`src/rtl/alu_pkg.sv`:
```
// alu_pkg: opcodes, status codes, FSM states and frame lengths shared by the ALU command issuer
package alu_pkg;
  localparam logic [3:0] OP_ADD  = 4'b1010;
  localparam logic [3:0] OP_SUB  = 4'b1011;
  localparam logic [3:0] OP_OR   = 4'b0010;
  localparam logic [3:0] OP_AND  = 4'b1101;
  localparam logic [3:0] OP_NOT  = 4'b1110;
  localparam logic [3:0] OP_XOR  = 4'b0101;
  localparam logic [3:0] OP_XNOR = 4'b0110;
  localparam logic [3:0] OP_ROR  = 4'b0111;
  localparam logic [7:0] ST_OK    = 8'h00;
  localparam logic [7:0] ST_BADOP = 8'h01;
  localparam int CMD_LEN = 9;
  localparam int RSP_LEN = 5;
  typedef enum logic [2:0] {RX_OP, RX_A, RX_B, EXEC, TX} state_t;
  function automatic logic op_legal(input logic [7:0] b);
    return b[7:4] == 4'h0 && b[3:0] inside {OP_ADD, OP_SUB, OP_OR, OP_AND, OP_NOT, OP_XOR, OP_XNOR, OP_ROR};
  endfunction
endpackage

```
`src/rtl/alu_cmd_issuer_if.sv`:
```
// alu_cmd_issuer_if: inbound/outbound byte streams, ALU port bundle and status flags
interface alu_cmd_issuer_if;
  logic [7:0]  in_data;
  logic        in_valid;
  logic        in_ready;
  logic [7:0]  out_data;
  logic        out_valid;
  logic        out_ready;
  logic [31:0] alu_a;
  logic [31:0] alu_b;
  logic [3:0]  alu_op;
  logic [31:0] alu_out;
  logic        busy;
  logic        frame_err;
  modport master (
    input  in_data, in_valid, out_ready, alu_out,
    output in_ready, out_data, out_valid, alu_a, alu_b, alu_op, busy, frame_err
  );
  modport slave (
    output in_data, in_valid, out_ready, alu_out,
    input  in_ready, out_data, out_valid, alu_a, alu_b, alu_op, busy, frame_err
  );
endinterface

```
`src/rtl/alu_frame_timer.sv`:
```
// alu_frame_timer: counts idle cycles while enabled; pulses o_expire on the TIMEOUT-th idle cycle (TIMEOUT=0 disables)
module alu_frame_timer #(
  parameter int TIMEOUT = 1000
) (
  input  logic clk,
  input  logic rst,
  input  logic i_en,
  input  logic i_clr,
  output logic o_expire
);
  localparam int W = TIMEOUT > 1 ? $clog2(TIMEOUT) : 1;
  localparam logic [W-1:0] LAST = W'(TIMEOUT > 0 ? TIMEOUT - 1 : 0);
  logic [W-1:0] r_cnt;
  assign o_expire = (TIMEOUT != 0) && i_en && !i_clr && r_cnt == LAST;
  always_ff @(posedge clk) begin
    if (rst || i_clr || !i_en || o_expire) r_cnt <= '0;
    else r_cnt <= r_cnt + 1'b1;
  end
endmodule

```
`src/rtl/alu_cmd_issuer.sv`:
```
// alu_cmd_issuer: assembles 9-byte command frames, drives the external ALU, returns 5-byte status+result frames
module alu_cmd_issuer
  import alu_pkg::*;
#(
  parameter int TIMEOUT = 1000
) (
  input logic clk,
  input logic rst,
  alu_cmd_issuer_if.master bus
);
  state_t      r_state, w_next;
  logic [1:0]  r_cnt;
  logic [31:0] r_a, r_b, r_res;
  logic [3:0]  r_op;
  logic [7:0]  r_status;
  logic        r_bad, r_hdr, r_err;
  logic        w_acc, w_emit, w_exp, w_rx;
  assign w_rx          = r_state inside {RX_A, RX_B};
  assign bus.in_ready  = r_state inside {RX_OP, RX_A, RX_B};
  assign bus.out_valid = r_state == TX;
  assign bus.out_data  = r_state != TX ? 8'h00 : r_hdr ? r_res[{r_cnt, 3'b000} +: 8] : r_status;
  assign bus.alu_a     = r_a;
  assign bus.alu_b     = r_b;
  assign bus.alu_op    = r_op;
  assign bus.busy      = r_state != RX_OP;
  assign bus.frame_err = r_err;
  assign w_acc         = bus.in_valid && bus.in_ready;
  assign w_emit        = bus.out_valid && bus.out_ready;
  alu_frame_timer #(.TIMEOUT(TIMEOUT)) u_timer (
    .clk(clk), .rst(rst), .i_en(w_rx), .i_clr(w_acc), .o_expire(w_exp)
  );
  always_ff @(posedge clk) begin
    if (rst) r_state <= RX_OP;
    else r_state <= w_next;
  end
  always_comb begin
    w_next = r_state;
    unique case (r_state)
      RX_OP:   w_next = w_acc ? RX_A : RX_OP;
      RX_A:    w_next = w_acc ? (r_cnt == 2'd3 ? RX_B : RX_A) : w_exp ? RX_OP : RX_A;
      RX_B:    w_next = w_acc ? (r_cnt == 2'd3 ? EXEC : RX_B) : w_exp ? RX_OP : RX_B;
      EXEC:    w_next = TX;
      TX:      w_next = w_emit && r_hdr && r_cnt == 2'd3 ? RX_OP : TX;
      default: w_next = RX_OP;
    endcase
  end
  // r_cnt tracks operand bytes in RX_A/RX_B and result bytes after the status byte in TX
  always_ff @(posedge clk) begin
    if (rst) begin
      r_cnt    <= '0;
      r_a      <= '0;
      r_b      <= '0;
      r_op     <= '0;
      r_bad    <= 1'b0;
      r_res    <= '0;
      r_status <= ST_OK;
      r_hdr    <= 1'b0;
      r_err    <= 1'b0;
    end else begin
      r_err <= w_exp;
      if (w_acc && r_state == RX_OP) begin
        r_op  <= op_legal(bus.in_data) ? bus.in_data[3:0] : 4'b0000;
        r_bad <= !op_legal(bus.in_data);
      end
      if (w_acc && r_state == RX_A) r_a <= {bus.in_data, r_a[31:8]};
      if (w_acc && r_state == RX_B) r_b <= {bus.in_data, r_b[31:8]};
      if ((w_acc && w_rx) || (w_emit && r_hdr)) r_cnt <= r_cnt + 2'd1;
      else if (w_exp) r_cnt <= '0;
      if (r_state == EXEC) begin
        r_res    <= r_bad ? 32'h0 : bus.alu_out;
        r_status <= r_bad ? ST_BADOP : ST_OK;
        r_hdr    <= 1'b0;
      end else if (w_emit && !r_hdr) r_hdr <= 1'b1;
    end
  end
endmodule

```
`src/flat_wrapper.sv`:
```
// flat-port wrapper written by rule: the top's interface ports become plain ports
module alu_cmd_issuer_flat import alu_pkg::*;
#(
  parameter int TIMEOUT = 1000
)
  (clk, rst, bus_in_data, bus_in_valid, bus_out_ready, bus_alu_out, bus_in_ready, bus_out_data, bus_out_valid, bus_alu_a, bus_alu_b, bus_alu_op, bus_busy, bus_frame_err);
  alu_cmd_issuer_if bus_i ();
  input logic clk;
  input logic rst;
  input wire logic [$bits(bus_i.in_data)-1:0] bus_in_data;
  input wire logic [$bits(bus_i.in_valid)-1:0] bus_in_valid;
  input wire logic [$bits(bus_i.out_ready)-1:0] bus_out_ready;
  input wire logic [$bits(bus_i.alu_out)-1:0] bus_alu_out;
  output wire logic [$bits(bus_i.in_ready)-1:0] bus_in_ready;
  output wire logic [$bits(bus_i.out_data)-1:0] bus_out_data;
  output wire logic [$bits(bus_i.out_valid)-1:0] bus_out_valid;
  output wire logic [$bits(bus_i.alu_a)-1:0] bus_alu_a;
  output wire logic [$bits(bus_i.alu_b)-1:0] bus_alu_b;
  output wire logic [$bits(bus_i.alu_op)-1:0] bus_alu_op;
  output wire logic [$bits(bus_i.busy)-1:0] bus_busy;
  output wire logic [$bits(bus_i.frame_err)-1:0] bus_frame_err;
  assign bus_i.in_data = bus_in_data;
  assign bus_i.in_valid = bus_in_valid;
  assign bus_i.out_ready = bus_out_ready;
  assign bus_i.alu_out = bus_alu_out;
  assign bus_in_ready = bus_i.in_ready;
  assign bus_out_data = bus_i.out_data;
  assign bus_out_valid = bus_i.out_valid;
  assign bus_alu_a = bus_i.alu_a;
  assign bus_alu_b = bus_i.alu_b;
  assign bus_alu_op = bus_i.alu_op;
  assign bus_busy = bus_i.busy;
  assign bus_frame_err = bus_i.frame_err;
  alu_cmd_issuer #(.TIMEOUT(TIMEOUT)) u_core (.clk(clk), .rst(rst), .bus(bus_i));
endmodule
```
`config.mk`:
```
export PLATFORM = asap7
export DESIGN_NAME = alu_cmd_issuer_flat
export DESIGN_NICKNAME = d
export VERILOG_FILES = /design/src/rtl/alu_pkg.sv /design/src/rtl/alu_cmd_issuer_if.sv /design/src/rtl/alu_frame_timer.sv /design/src/rtl/alu_cmd_issuer.sv /design/src/flat_wrapper.sv
export SDC_FILE = /design/constraint.sdc
export NUM_CORES = 1
export LEC_CHECK = 0
export BUFFER_PORTS_ARGS = -buffer_cell BUFx2_ASAP7_75t_R
export CORE_MARGIN = 2
export CORE_UTILIZATION = 55
export CORNER = WC
export CTS_CLUSTER_SIZE = 12
export DETAILED_ROUTE_END_ITERATION = 12
export GPL_TIMING_DRIVEN = 0
export PLACE_DENSITY = 0.81
export SLEW_MARGIN = 40
export SYNTH_ARGS = -nofsm -noshare
export SYNTH_HDL_FRONTEND = slang
export SYNTH_HIERARCHICAL = 1
export SYNTH_MINIMUM_KEEP_SIZE = 0
export SYNTH_SLANG_ARGS = --single-unit
```
`constraint.sdc`:
```
# times in ps, capacitances in fF
create_clock -name clk -period 624 [get_ports clk]
set_input_delay 0 -clock clk [delete_from_list [all_inputs] [get_ports clk]]
set_output_delay 0 -clock clk [all_outputs]
set_load 0.5 [all_outputs]
```
# --- Word-level counts from Yosys, hierarchy flattened ---
# Cells that the tools add are included.
op_classes:
  add_sub_neg: 2
  n_eq_ne: 15
  n_shift: 1
  mux: 16
  n_reduce_logical: 28
ops:
  columns: ["cell", "count"]
  rows:
  - ["two-way mux 32 bit", 1]
  - ["indexed part select 32 x 6 -> 8 bit", 1]
  - ["equality test 4 bit (second input constant)", 4]
  - ["two-way mux 8 bit", 2]
  - ["one-hot mux 3 bit (5 select lines)", 1]
  - ["equality test 4 x 3 -> 1 bit (second input constant)", 3]
  - ["logical AND 1 bit", 12]
  - ["adder 10 x 1 -> 10 bit (second input constant)", 1]
  - ["equality test 10 bit (second input constant)", 1]
  - ["two-way mux 3 bit", 3]
  - ["two-way mux 2 bit", 4]
  - ["nonzero test 8 bit", 1]
  - ["equality test 3 x 2 -> 1 bit (second input constant)", 2]
  - ["nonzero test 3 bit", 2]
  - ["equality test 4 x 2 -> 1 bit (second input constant)", 1]
  - ["logical NOT 1 bit", 4]
  - ["logical NOT 4 bit", 1]
  - ["logical OR 1 bit", 4]
  - ["two-way mux 1 bit", 4]
  - ["two-way mux 4 bit", 1]
  - ["nonzero test 2 bit", 2]
  - ["equality test 3 x 1 -> 1 bit (second input constant)", 1]
  - ["equality test 3 bit (second input constant)", 1]
  - ["logical NOT 3 bit", 1]
  - ["other kinds (4)", 4]
totals:
  ff_bits: 126
  output_inout_bits: 80

# --- Depth between registers and ports, before layout ---
# Gate-level depths: netlist of the first run.
logic_depth:
  ltp_word: 9
  mapped_depth: 11
  mapped_depth_nobuf: 9

# --- By module ---
# Netlist of the first run, hierarchy kept.
by_module_without_submodules:
  columns: ["module", "instances", "cells_each", "area_per_inst_um2", "seq_area_each_um2"]
  rows:
  - ["alu_cmd_issuer", 1, 627, 74.708, 31.784]
  - ["alu_frame_timer", 1, 46, 6.284, 2.916]

# --- Least setup slack after synthesis of the first run ---
# Ideal clock, no wire load.
synth_path:
  kind: "reg2reg"
  from: "register u_core.r_state[1]"
  to: "register u_core.r_state[0]"
  setup_time_ps: 8.5
  arrival_ps: 462.0
  path_slack_ps: 153.6
  path_stages_with_launch: 12
  n_path_buf: 2
  synth_period_minus_slack_ps: 470.4
  cell_sequence: "DFFHQNx1 > BUFx3 > XOR2x2 > AND2x2 > INVx1 > OR3x1 > INVx1 > INVx1 > OR2x2 > AND4x1 > OA211x2 > BUFx2"
synth_rtl:
  columns: ["element", "line", "source"]
  rows:
  - ["start: declaration", "alu_cmd_issuer.sv:11", "state_t r_state, w_next;"]
  - ["start signal: assignment", "alu_cmd_issuer.sv:34", "else r_state <= w_next;"]
  - ["equality test 3 x 1 -> 1 bit / equality test 3 x 2 -> 1 bit (equally long branches)", "alu_cmd_issuer.sv:18", "assign w_rx = r_state inside {RX_A, RX_B};"]
  - ["nonzero test 2 bit *", "alu_cmd_issuer.sv:18", null]
  - ["named net u_core.w_rx", "alu_cmd_issuer.sv:17", "logic w_acc, w_emit, w_exp, w_rx;"]
  - ["logical AND 1 bit * (2 in a row)", "alu_frame_timer.sv:14", "assign o_expire = (TIMEOUT != 0) && i_en && !i_clr && r_cnt == LAST;"]
  - ["named net u_core.w_exp", "alu_cmd_issuer.sv:17", null]
  - ["two-way mux 1 bit *", "alu_cmd_issuer.sv:40", "RX_A: w_next = w_acc ? (r_cnt == 2'd3 ? RX_B : RX_A) : w_exp ? RX_OP : RX_A;"]
  - ["two-way mux 3 bit *", "alu_cmd_issuer.sv:40", null]
  - ["one-hot mux 3 bit (5 select lines) *", "alu_cmd_issuer.sv:38", "unique case (r_state)"]
# The timed path passes the listed nets; every way through them passes the cells marked *.
# A chain may end at the register's enable or synchronous reset.

# --- Final worst setup path of the first run ---
# Ends and elaborated chain as after synthesis.

==> reports/results.tsv, run 1 <==
stage	metric	value	unit
status	status	complete, no violations	
setup_path	ff2ff_path_depth	11	
sta	tightestPinTransition	112	ps
yosys	syn-cell-area	81.0	µm²
final_layout	antenna_cells	0	
final_layout	drive_gt1_share	56.8	%
setup_path	r2r_slack	122	ps
floorplan	die_h	16.1	µm
drt	vias	6821	
floorplan	rows	44	
yosys	synthArstFlopShare	0	%
yosys	synth_cells	673	
place	port_buffers	123	
grt	grt_max_degree	17	
setup_path	path_class	reg -> reg	
drt	via_per_inst	6.52	
sta	finalHoldViolCount	0	
cts	cts_sinks	119	
cts	cts_tree	built	
sta	finalClockSkew	7.08	ps
final_layout	layout_common_cells	379 x BUFx2, 120 x INVx1, 119 x DFFHQNx1	
place	dpl.hpwl	1.39	mm
cts	cts_resized	0	
place	dp.cells	884	
cts	cts-buffers-inserted	17	
power	ir_drop	1250	µV
setup_path	crit_path_start_kind	flip-flop	
cts	clkLatencyLatePin	121	ps
final_layout	final_net_count	989	
final_layout	final_common_cell	BUFx2	
cts	cts_setup_buffers	0	
sta	setup_tns	0	ps
sta	setup_ws	122	ps
final_layout	instances_no_fill	1046	
worst_hold_path	hold_class	in -> reg	
drt	wl	1.99	mm
sta	max_freq	1990	MHz
yosys	yosys_warnings	34	
floorplan	fp.dieW	16.1	µm
final_layout	ff_latch_area	34.7	µm²
cts	clk_pin_slew	20	ps
yosys	synth_area_per_cell	0.120	µm²
power	leakagePower	1660	nW
sta	fin_crit_sh	80.4	%
floorplan	coreArea	143	µm²
flow_run	cap_viol_max_count	0	
grt	grt_overflow	0	
drt	wl_per_cell	1.90	µm
worst_hold_path	min_path_cells	6	
yosys	ys_seq_elements	119	
power	power_density	4060	nW/µm²
setup_path	end_kind	flip-flop	
final_layout	fill_cells	727	
yosys	yosysSeqAreaShare	42.8	%
place	gp_congestion	0.581	
grt	grt_util_all_layers	9.18	%
drt	drcViolationCount	0	
setup_path	required	737	ps
power	power	436	µW
sta	relSlewSlack	65.0	%
sta	slew_viol_final	0	
grt	grt_pass1_wl	3.13	mm
sta	setup_violations	0	
final_layout	area_growth	32.7	%
cts	ctsRootBufferMaster	BUFx4	
cts	clock_path_buffers	2	
final_layout	multiInputGateArea	30.2	µm²
floorplan	start_util	56.6	%
setup_path	critPathMaxFanout	10	
cts	htree_levels	4	
grt	grt_pass1_vias	6443	
drt	drtAntennaViolNets	0	
drt	drtIter0Drc	232	
yosys	ys_types	33	
drt	drt-pass1-iter-count	4	
floorplan	die_area	260	µm²
sta	grt_setup_unrepaired	false	
sta	min_period	502	ps
yosys	ys.flop_type	DFFHQNx1	
setup_path	crit_arrival	614	ps
place	pre_cts_slack	135	ps
floorplan	boundaryPins	124	
yosys	synth_nets	717	
==> synthesized netlist by cell type, drive strengths merged, types with 7 or more instances <==
library cell | number | area [µm²]
BUF | 143 | 10.8
INV | 121 | 5.31
DFFHQN | 119 | 34.7
OA211 | 85 | 9.91
NAND2 | 58 | 5.07
AO21 | 35 | 3.06
AO32 | 32 | 3.73
AND3 | 14 | 1.24
OA21 | 10 | 1.02
OR2 | 8 | 0.729
OR3 | 7 | 0.612
==> state kept, by name, summed over array words and instances (netlist names) <==
| register | flops |
|---|---|
| u_core/bus.alu_op | 4 |
| u_core/r_res | 32 |
| u_core/r_status | 1 |
| u_core/r_hdr | 1 |
| u_core/r_state | 3 |
| u_core/bus.alu_b | 32 |
| u_core/r_bad | 1 |
| u_core/r_cnt | 2 |
| u_core/bus.alu_a | 32 |
| u_core/u_timer/r_cnt | 10 |
| u_core/bus.frame_err | 1 |
==> worst paths after layout <==
path,from,to
setup / recovery,u_core/r_state[1],u_core/r_state[0]
hold / removal,rst,u_core/u_timer/r_cnt[3]
setup reg to reg,u_core/r_state[1],u_core/r_state[0]
hold reg to reg,u_core/r_status[0],u_core/r_status[0]
==> stage by stage <==
stage | hold slack (ps) | area [µm²] | utilization (%)
final | 5.16 | 107 | 75.1
after global routing | 2.12 | 107 | 75.1
after CTS | 2.26 | 107 | 75.1
after detailed placement | 54.2 | 92.5 | 64.7
after global placement | 53.6 | 92.5 | 64.7
after floorplan | 13.7 | 81.0 | -
==> where the power goes <==
part           internal, mW  switching, mW
logic                0.0249         0.0197
registers             0.184        0.00214
clock network         0.133         0.0710
==> per-layer routing <==
layer / global-route usage, % / vias to the layer above / routed length (µm)
M7: 0 / - / 0
M6: 0 / 0 / 0
M5: 3.74 / 0 / 109
M4: 3.50 / 109 / 211
M3: 19.4 / 478 / 1000
M2: 17.9 / 3541 / 667
M1: - / 2693 / -
==> repair_timing <==
item	in CTS	in global routing
endpoints found under the hold margin	66	0
setup endpoints to repair	0	0
hold buffers	130	0
==> cell families after synthesis <==
| group | count (synthesis) | share of synthesized area (%) |
|---|---|---|
| XOR/XNOR | 3 | 0.594 |
| buffers and inverters | 264 | 19.9 |
| flip-flops | 119 | 42.8 |
| AO/OA/AOI/OAI | 174 | 23.9 |
| AND/OR/NAND/NOR | 113 | 12.7 |
==> cell type report <==
| type | count | area share (%) |
|---|---|---|
| buffer | 143 | 10.1 |
| clock inverter | 4 | 0.271 |
| multi-input combinational | 290 | 28.1 |
| timing repair buffer | 253 | 17.2 |
| clock buffer | 28 | 4.79 |
| inverter | 121 | 4.94 |
| sequential | 119 | 32.3 |
| tap | 88 | 2.39 |
==> critical path, stage by stage, from the launching register on <==
cell and delay, ps:
DFFHQNx1 100, BUFx3 55, XOR2x2 60, AND2x2 35, INVx1 13, OR3x1 41, INVx1 22, INVx1 25
OR2x2 39, AND4x1 26, OA211x2 47, BUFx2 30
No activity file was read; power rests on OpenSTA's default activity.
==> inputs of run 2 (changes only) <==
- ABC_AREA: default -> 1
- CORE_UTILIZATION: 55 -> 51
- PLACE_DENSITY: 0.81 -> 0.78
- clock period: 624 -> 420 ps (I/O delays scaled with it)
==> reports/results.tsv, run 2 <==
stage	metric	value	unit
status	status	finished, violations left	
status	violations	negative setup slack	
place	gp_congestion	0.542	
yosys	synth_area_per_cell	0.126	µm²
yosys	ys.flop_type	DFFHQNx1	
yosys	yosys_warnings	34	
sta	setup_violations	22	
sta	fin_crit_sh	106	%
floorplan	boundaryPins	124	
flow_run	cap_viol_max_count	0	
yosys	synth_nets	727	
yosys	ys_types	30	
sta	max_freq	2250	MHz
drt	wl_per_cell	1.86	µm
drt	via_per_inst	6.04	
drt	drtIter0Drc	129	
grt	grt_max_degree	17	
place	pre_cts_slack	-71.1	ps
power	power	642	µW
sta	finalHoldViolCount	0	
sta	slew_viol_final	0	
sta	setup_tns	-271	ps
setup_path	crit_path_start_kind	flip-flop	
sta	tightestPinTransition	97.3	ps
cts	clk_pin_slew	21	ps
cts	cts_sinks	119	
yosys	synth_area_leaders	DFFHQNx1 40%, OA211x2 8.8%, NAND2x1 8.2%	
final_layout	final_common_cell	BUFx2	
cts	htree_levels	4	
floorplan	start_util	52.5	%
power	p_int	502	µW
yosys	yosysSeqAreaShare	40.3	%
setup_path	path_delay_family	simple AND/OR/NAND/NOR gates	
setup_path	end_kind	flip-flop	
final_layout	antenna_cells	0	
grt	grt_pass1_vias	6497	
sta	finalClockSkew	7.10	ps
floorplan	coreArea	164	µm²
sta	setup_ws	-23.5	ps
cts	clkLatencyLatePin	120	ps
setup_path	cp.buffers_inverters	4	
power	power_density	5580	nW/µm²
final_layout	final_net_count	1014	
sta	min_period	444	ps
power	combPwrFrac	11.0	%
floorplan	die_area	289	µm²
drt	drt-pass1-iter-count	4	
setup_path	required	516	ps
floorplan	rows	47	
setup_path	crit_slowest_cell	DFFHQNx1	
grt	grt_overflow	0	
grt	grt_pass1_wl	3.11	mm
drt	vias	6510	
cts	ctsRootBufferMaster	BUFx4	
floorplan	fp.dieW	17.0	µm
sta	grt_setup_unrepaired	true	
drt	drcViolationCount	0	
power	netSwitchingPower	138	µW
yosys	syn-cell-area	86.0	µm²
grt	grt_util_all_layers	8.39	%
power	p_clk_share	46.0	%
place	dp.cells	900	
setup_path	critPathMaxFanout	5	
worst_hold_path	hold_class	in -> reg	
yosys	synth_cells	683	
place	dpl.hpwl	1.42	mm
yosys	synth_top_area_share	40.3	%
final_layout	area_growth	33.8	%
yosys	synthArstFlopShare	0	%
setup_path	slowest_delay	105	ps
final_layout	layout_common_cells	309 x BUFx2, 121 x INVx1, 119 x DFFHQNx1	
setup_path	crit_arrival	539	ps
setup_path	path_class	reg -> reg	
drt	wl	2.00	mm
power	leakagePower	1840	nW
place	port_buffers	123	
yosys	synth_top_area_cell	DFFHQNx1	
cts	cts-buffers-inserted	17	
power	power_frac_seq	43.0	%
cts	cts_tree	built	
final_layout	drive_gt1_share	56.2	%
power	swShare	21.6	%
setup_path	crit_chain	INVx2, NAND3x2, NAND2x1, AND2x2, INVx2, NAND2x2, NOR2x1, NAND2x1, BUFx3, OAI21x1, BUFx12, AOI21x1	
final_layout	instances_no_fill	1077	
floorplan	die_h	17.0	µm
setup_path	r2r_slack	-24	ps
sta	relSlewSlack	69.6	%
drt	drtAntennaViolNets	0	
cts	clock_path_buffers	2	
yosys	ys_seq_elements	119	
yosys	ys_top_cells_by_count	125 x INVx1, 119 x DFFHQNx1, 81 x NAND2x1, 65 x OA211x2, 64 x BUFx2	
power	ir_drop	2650	µV
final_layout	utilization	70.3	%
yosys	yosysMostFrequentCell	INVx1	
[run 2: logic make-up (layout without fill, tap and decap cells)]
| family | after synthesis | in the layout | synth area share [%] |
|---|---|---|---|
| AND/OR/NAND/NOR | 133 | 133 | 15.1 |
| flip-flops | 119 | 119 | 40.3 |
| AO/OA/AOI/OAI | 159 | 159 | 21.0 |
| buffers and inverters | 264 | 564 | 22.0 |
| XOR/XNOR | 8 | 8 | 1.49 |
[run 2: path summary, 6_finish.rpt]
path                                    startpoint                      end  cells past startpoint
worst max-delay path             u_core/r_state[1]  u_core/u_timer/r_cnt[9]                     12
worst min register to register  u_core/r_status[0]       u_core/r_status[0]                      1
worst min-delay path                           rst  u_core/u_timer/r_cnt[1]                      7
worst max register to register   u_core/r_state[1]  u_core/u_timer/r_cnt[9]                     12
[run 2: final cells by class]
cell class | instances | area (µm²)
fillers | 770 | 48.7
flip-flops and latches | 119 | 34.7
multi-input cells | 300 | 33.1
repair buffers | 268 | 20.1
plain buffers | 131 | 13.2
inverters | 133 | 6.04
clock buffers | 28 | 5.00
well taps | 94 | 2.74
clock inverters | 4 | 0.292
[run 2: stage by stage]
step	area (µm²)	hold slack, ps
after floorplan	86.1	37.7
after global placement	97.8	67.4
after detailed placement	97.8	67.7
after CTS	114	0.0903
after global routing	115	2.23
final	115	8.55
[run 2: power by group through the flow]
| stage | Sequential (mW) | Clock (mW) | Combinational [mW] |
|---|---|---|---|
| finish | 0.276 | 0.295 | 0.0708 |
| global route | 0.276 | 0.307 | 0.0740 |
| CTS | 0.276 | 0.297 | 0.0694 |
| detailed placement | 0.284 | 0 | 0.0571 |
| global placement | 0.284 | 0 | 0.0563 |
| floorplan | 0.284 | 0 | 0.0408 |
[run 2: worst reg2reg max path, stage by stage, from the launching register on]
cell and delay (ps):
DFFHQNx1 105, INVx2 36, NAND3x2 20, NAND2x1 22, AND2x2 37, INVx2 15, NAND2x2 20, NOR2x1 19
NAND2x1 24, BUFx3 31, OAI21x1 22, BUFx12 49, AOI21x1 20
[run 2: per-layer routing]
| layer | routed length (µm) | up-vias | global-route usage, % |
|---|---|---|---|
| M1 | - | 2682 | - |
| M2 | 707 | 3406 | 15.9 |
| M3 | 1050 | 344 | 18.7 |
| M4 | 182 | 78 | 3.69 |
| M5 | 61 | 0 | 2.12 |
| M6 | 0 | 0 | 0 |
| M7 | 0 | - | 0 |
[run 2: repair_timing]
action,in CTS,in global routing
hold buffers,123,0
setup endpoints to repair,23,83
gates cloned,0,1
gates resized for setup,17,21
setup buffers,15,6
hold endpoints to repair,71,0
pin swaps,5,6
==> inputs of run 3 (changes only) <==
- PLACE_DENSITY: 0.78 -> 0.77
==> reports/results.tsv, run 3 (synthesis gave the netlist of run 2 again) <==
stage	metric	value	unit
status	status	finished, violations left	
status	violations	negative setup slack	
sta	grt_setup_unrepaired	true	
drt	wl_per_cell	1.87	µm
drt	drcViolationCount	0	
drt	wl	1.99	mm
sta	setup_tns	-139	ps
floorplan	coreArea	164	µm²
place	dpl.hpwl	1.41	mm
drt	drtAntennaViolNets	0	
drt	drtIter0Drc	156	
grt	grt_max_degree	17	
cts	cts_sinks	119	
cts	cts-buffers-inserted	17	
setup_path	crit_path_start_kind	flip-flop	
final_layout	drive_gt1_share	56.0	%
cts	clock_path_buffers	2	
drt	vias	6577	
flow_run	cap_viol_max_count	0	
drt	drt-pass1-iter-count	4	
final_layout	layout_common_cells	313 x BUFx2, 120 x INVx1, 119 x DFFHQNx1	
floorplan	boundaryPins	124	
sta	tightestPinTransition	127	ps
power	leakagePower	1780	nW
floorplan	die_h	17.0	µm
sta	max_freq	2300	MHz
power	power_density	5750	nW/µm²
floorplan	start_util	52.5	%
cts	cts_tree	built	
final_layout	final_common_cell	BUFx2	
final_layout	area_growth	32.1	%
grt	grt_pass1_vias	6413	
floorplan	fp.dieW	17.0	µm
sta	finalHoldViolCount	0	
sta	setup_violations	26	
setup_path	critPathMaxFanout	3	
power	power	653	µW
setup_path	path_class	reg -> reg	
cts	ctsRootBufferMaster	BUFx4	
sta	slew_viol_final	0	
cts	htree_levels	4	
place	gp_congestion	0.539	
final_layout	final_net_count	1001	
sta	finalClockSkew	7.01	ps
floorplan	rows	47	
final_layout	antenna_cells	0	
grt	grt_util_all_layers	8.19	%
sta	setup_ws	-14.7	ps
place	port_buffers	123	
grt	grt_pass1_wl	3.04	mm
setup_path	crit_arrival	536	ps
place	dpl_cell_area	97.8	µm²
sta	relSlewSlack	60.3	%
worst_hold_path	hold_class	in -> reg	
setup_path	end_kind	flip-flop	
power	ir_drop	3030	µV
cts	clkLatencyLatePin	121	ps
drt	via_per_inst	6.18	
setup_path	required	521	ps
grt	grt_overflow	0	
sta	min_period	435	ps
final_layout	final_cell_area	114	µm²
sta	fin_crit_sh	103	%
cts	clk_pin_slew	21	ps
floorplan	die_area	289	µm²
==> run 3: cell count changes in the layout (fill, tap and decap cells not counted), sizes merged <==
cell	before	now
BUF	427	413
NOR2	29	30
==> run 3: layout make-up <==
type,instances,area (µm²)
fillers,798,50.1
flip-flops and latches,119,34.7
multi-input cells,301,33.4
repair buffers,272,20.8
plain buffers,112,10.4
inverters,133,6.05
clock buffers,29,5.31
well taps,94,2.74
clock inverters,3,0.248
repair inverters,1,0.0583
==> run 3: per-stage QoR <==
stage	hold WS [ps]	instances	util, %	worst slack, ps
finish	4.57	1064	69.4	-14.7
floorplan	37.7	683	-	-43.6
global route	2.71	1064	69.4	-32.2
detailed placement	67.8	900	59.7	-69.1
CTS	2.47	1068	69.8	-4.76
global placement	67.4	900	59.7	-64.5
==> run 3: final timing paths <==
path / start / to / slack (ps) / depth (start not counted)
worst min-delay path: rst / u_core/r_cnt[1] / 5 / 5
worst min register to register: u_core/r_status[0] / u_core/r_status[0] / 89 / 1
worst max-delay path: u_core/r_state[1] / u_core/r_state[0] / -15 / 13
worst max register to register: u_core/r_state[1] / u_core/r_state[0] / -15 / 13
==> run 3: what timing repair did <==
action | CTS | global route
setup buffers | 16 | 10
hold endpoints to repair | 70 | 0
pin swaps | 17 | 29
endpoints found under the setup margin | 23 | 104
cloned | 0 | 5
hold buffers | 121 | 0
gates resized for setup | 14 | 30
==> run 3: report_power, final <==
| group | switching, mW | internal (mW) |
|---|---|---|
| sequential | 0.00335 | 0.272 |
| clock | 0.106 | 0.203 |
| combinational | 0.0299 | 0.0366 |
| total | 0.139 | 0.512 |
==> run 3: critical path: stages (launching register included) <==
cell	delay (ps)
DFFHQNx1	94
BUFx3	40
NAND2x2	18
NAND2x1	24
AND2x2	37
INVx2	16
NAND2x2	19
NOR2x1	20
NAND2x1	26
NOR2x1	23
INVx2	21
OA211x2	42
NAND2x1	15
AOI21x1	17
==> run 3: routing by layer <==
metal	part of all wire, %	routed length (µm)	track usage (%)	vias to the layer above
M6	0	0	0	0
M7	0	0	0	-
M3	52	1030	17.9	375
M4	9.8	195	3.33	71
M2	35	703	15.8	3474
M1	-	-	-	2657
M5	3.2	64	2.43	0
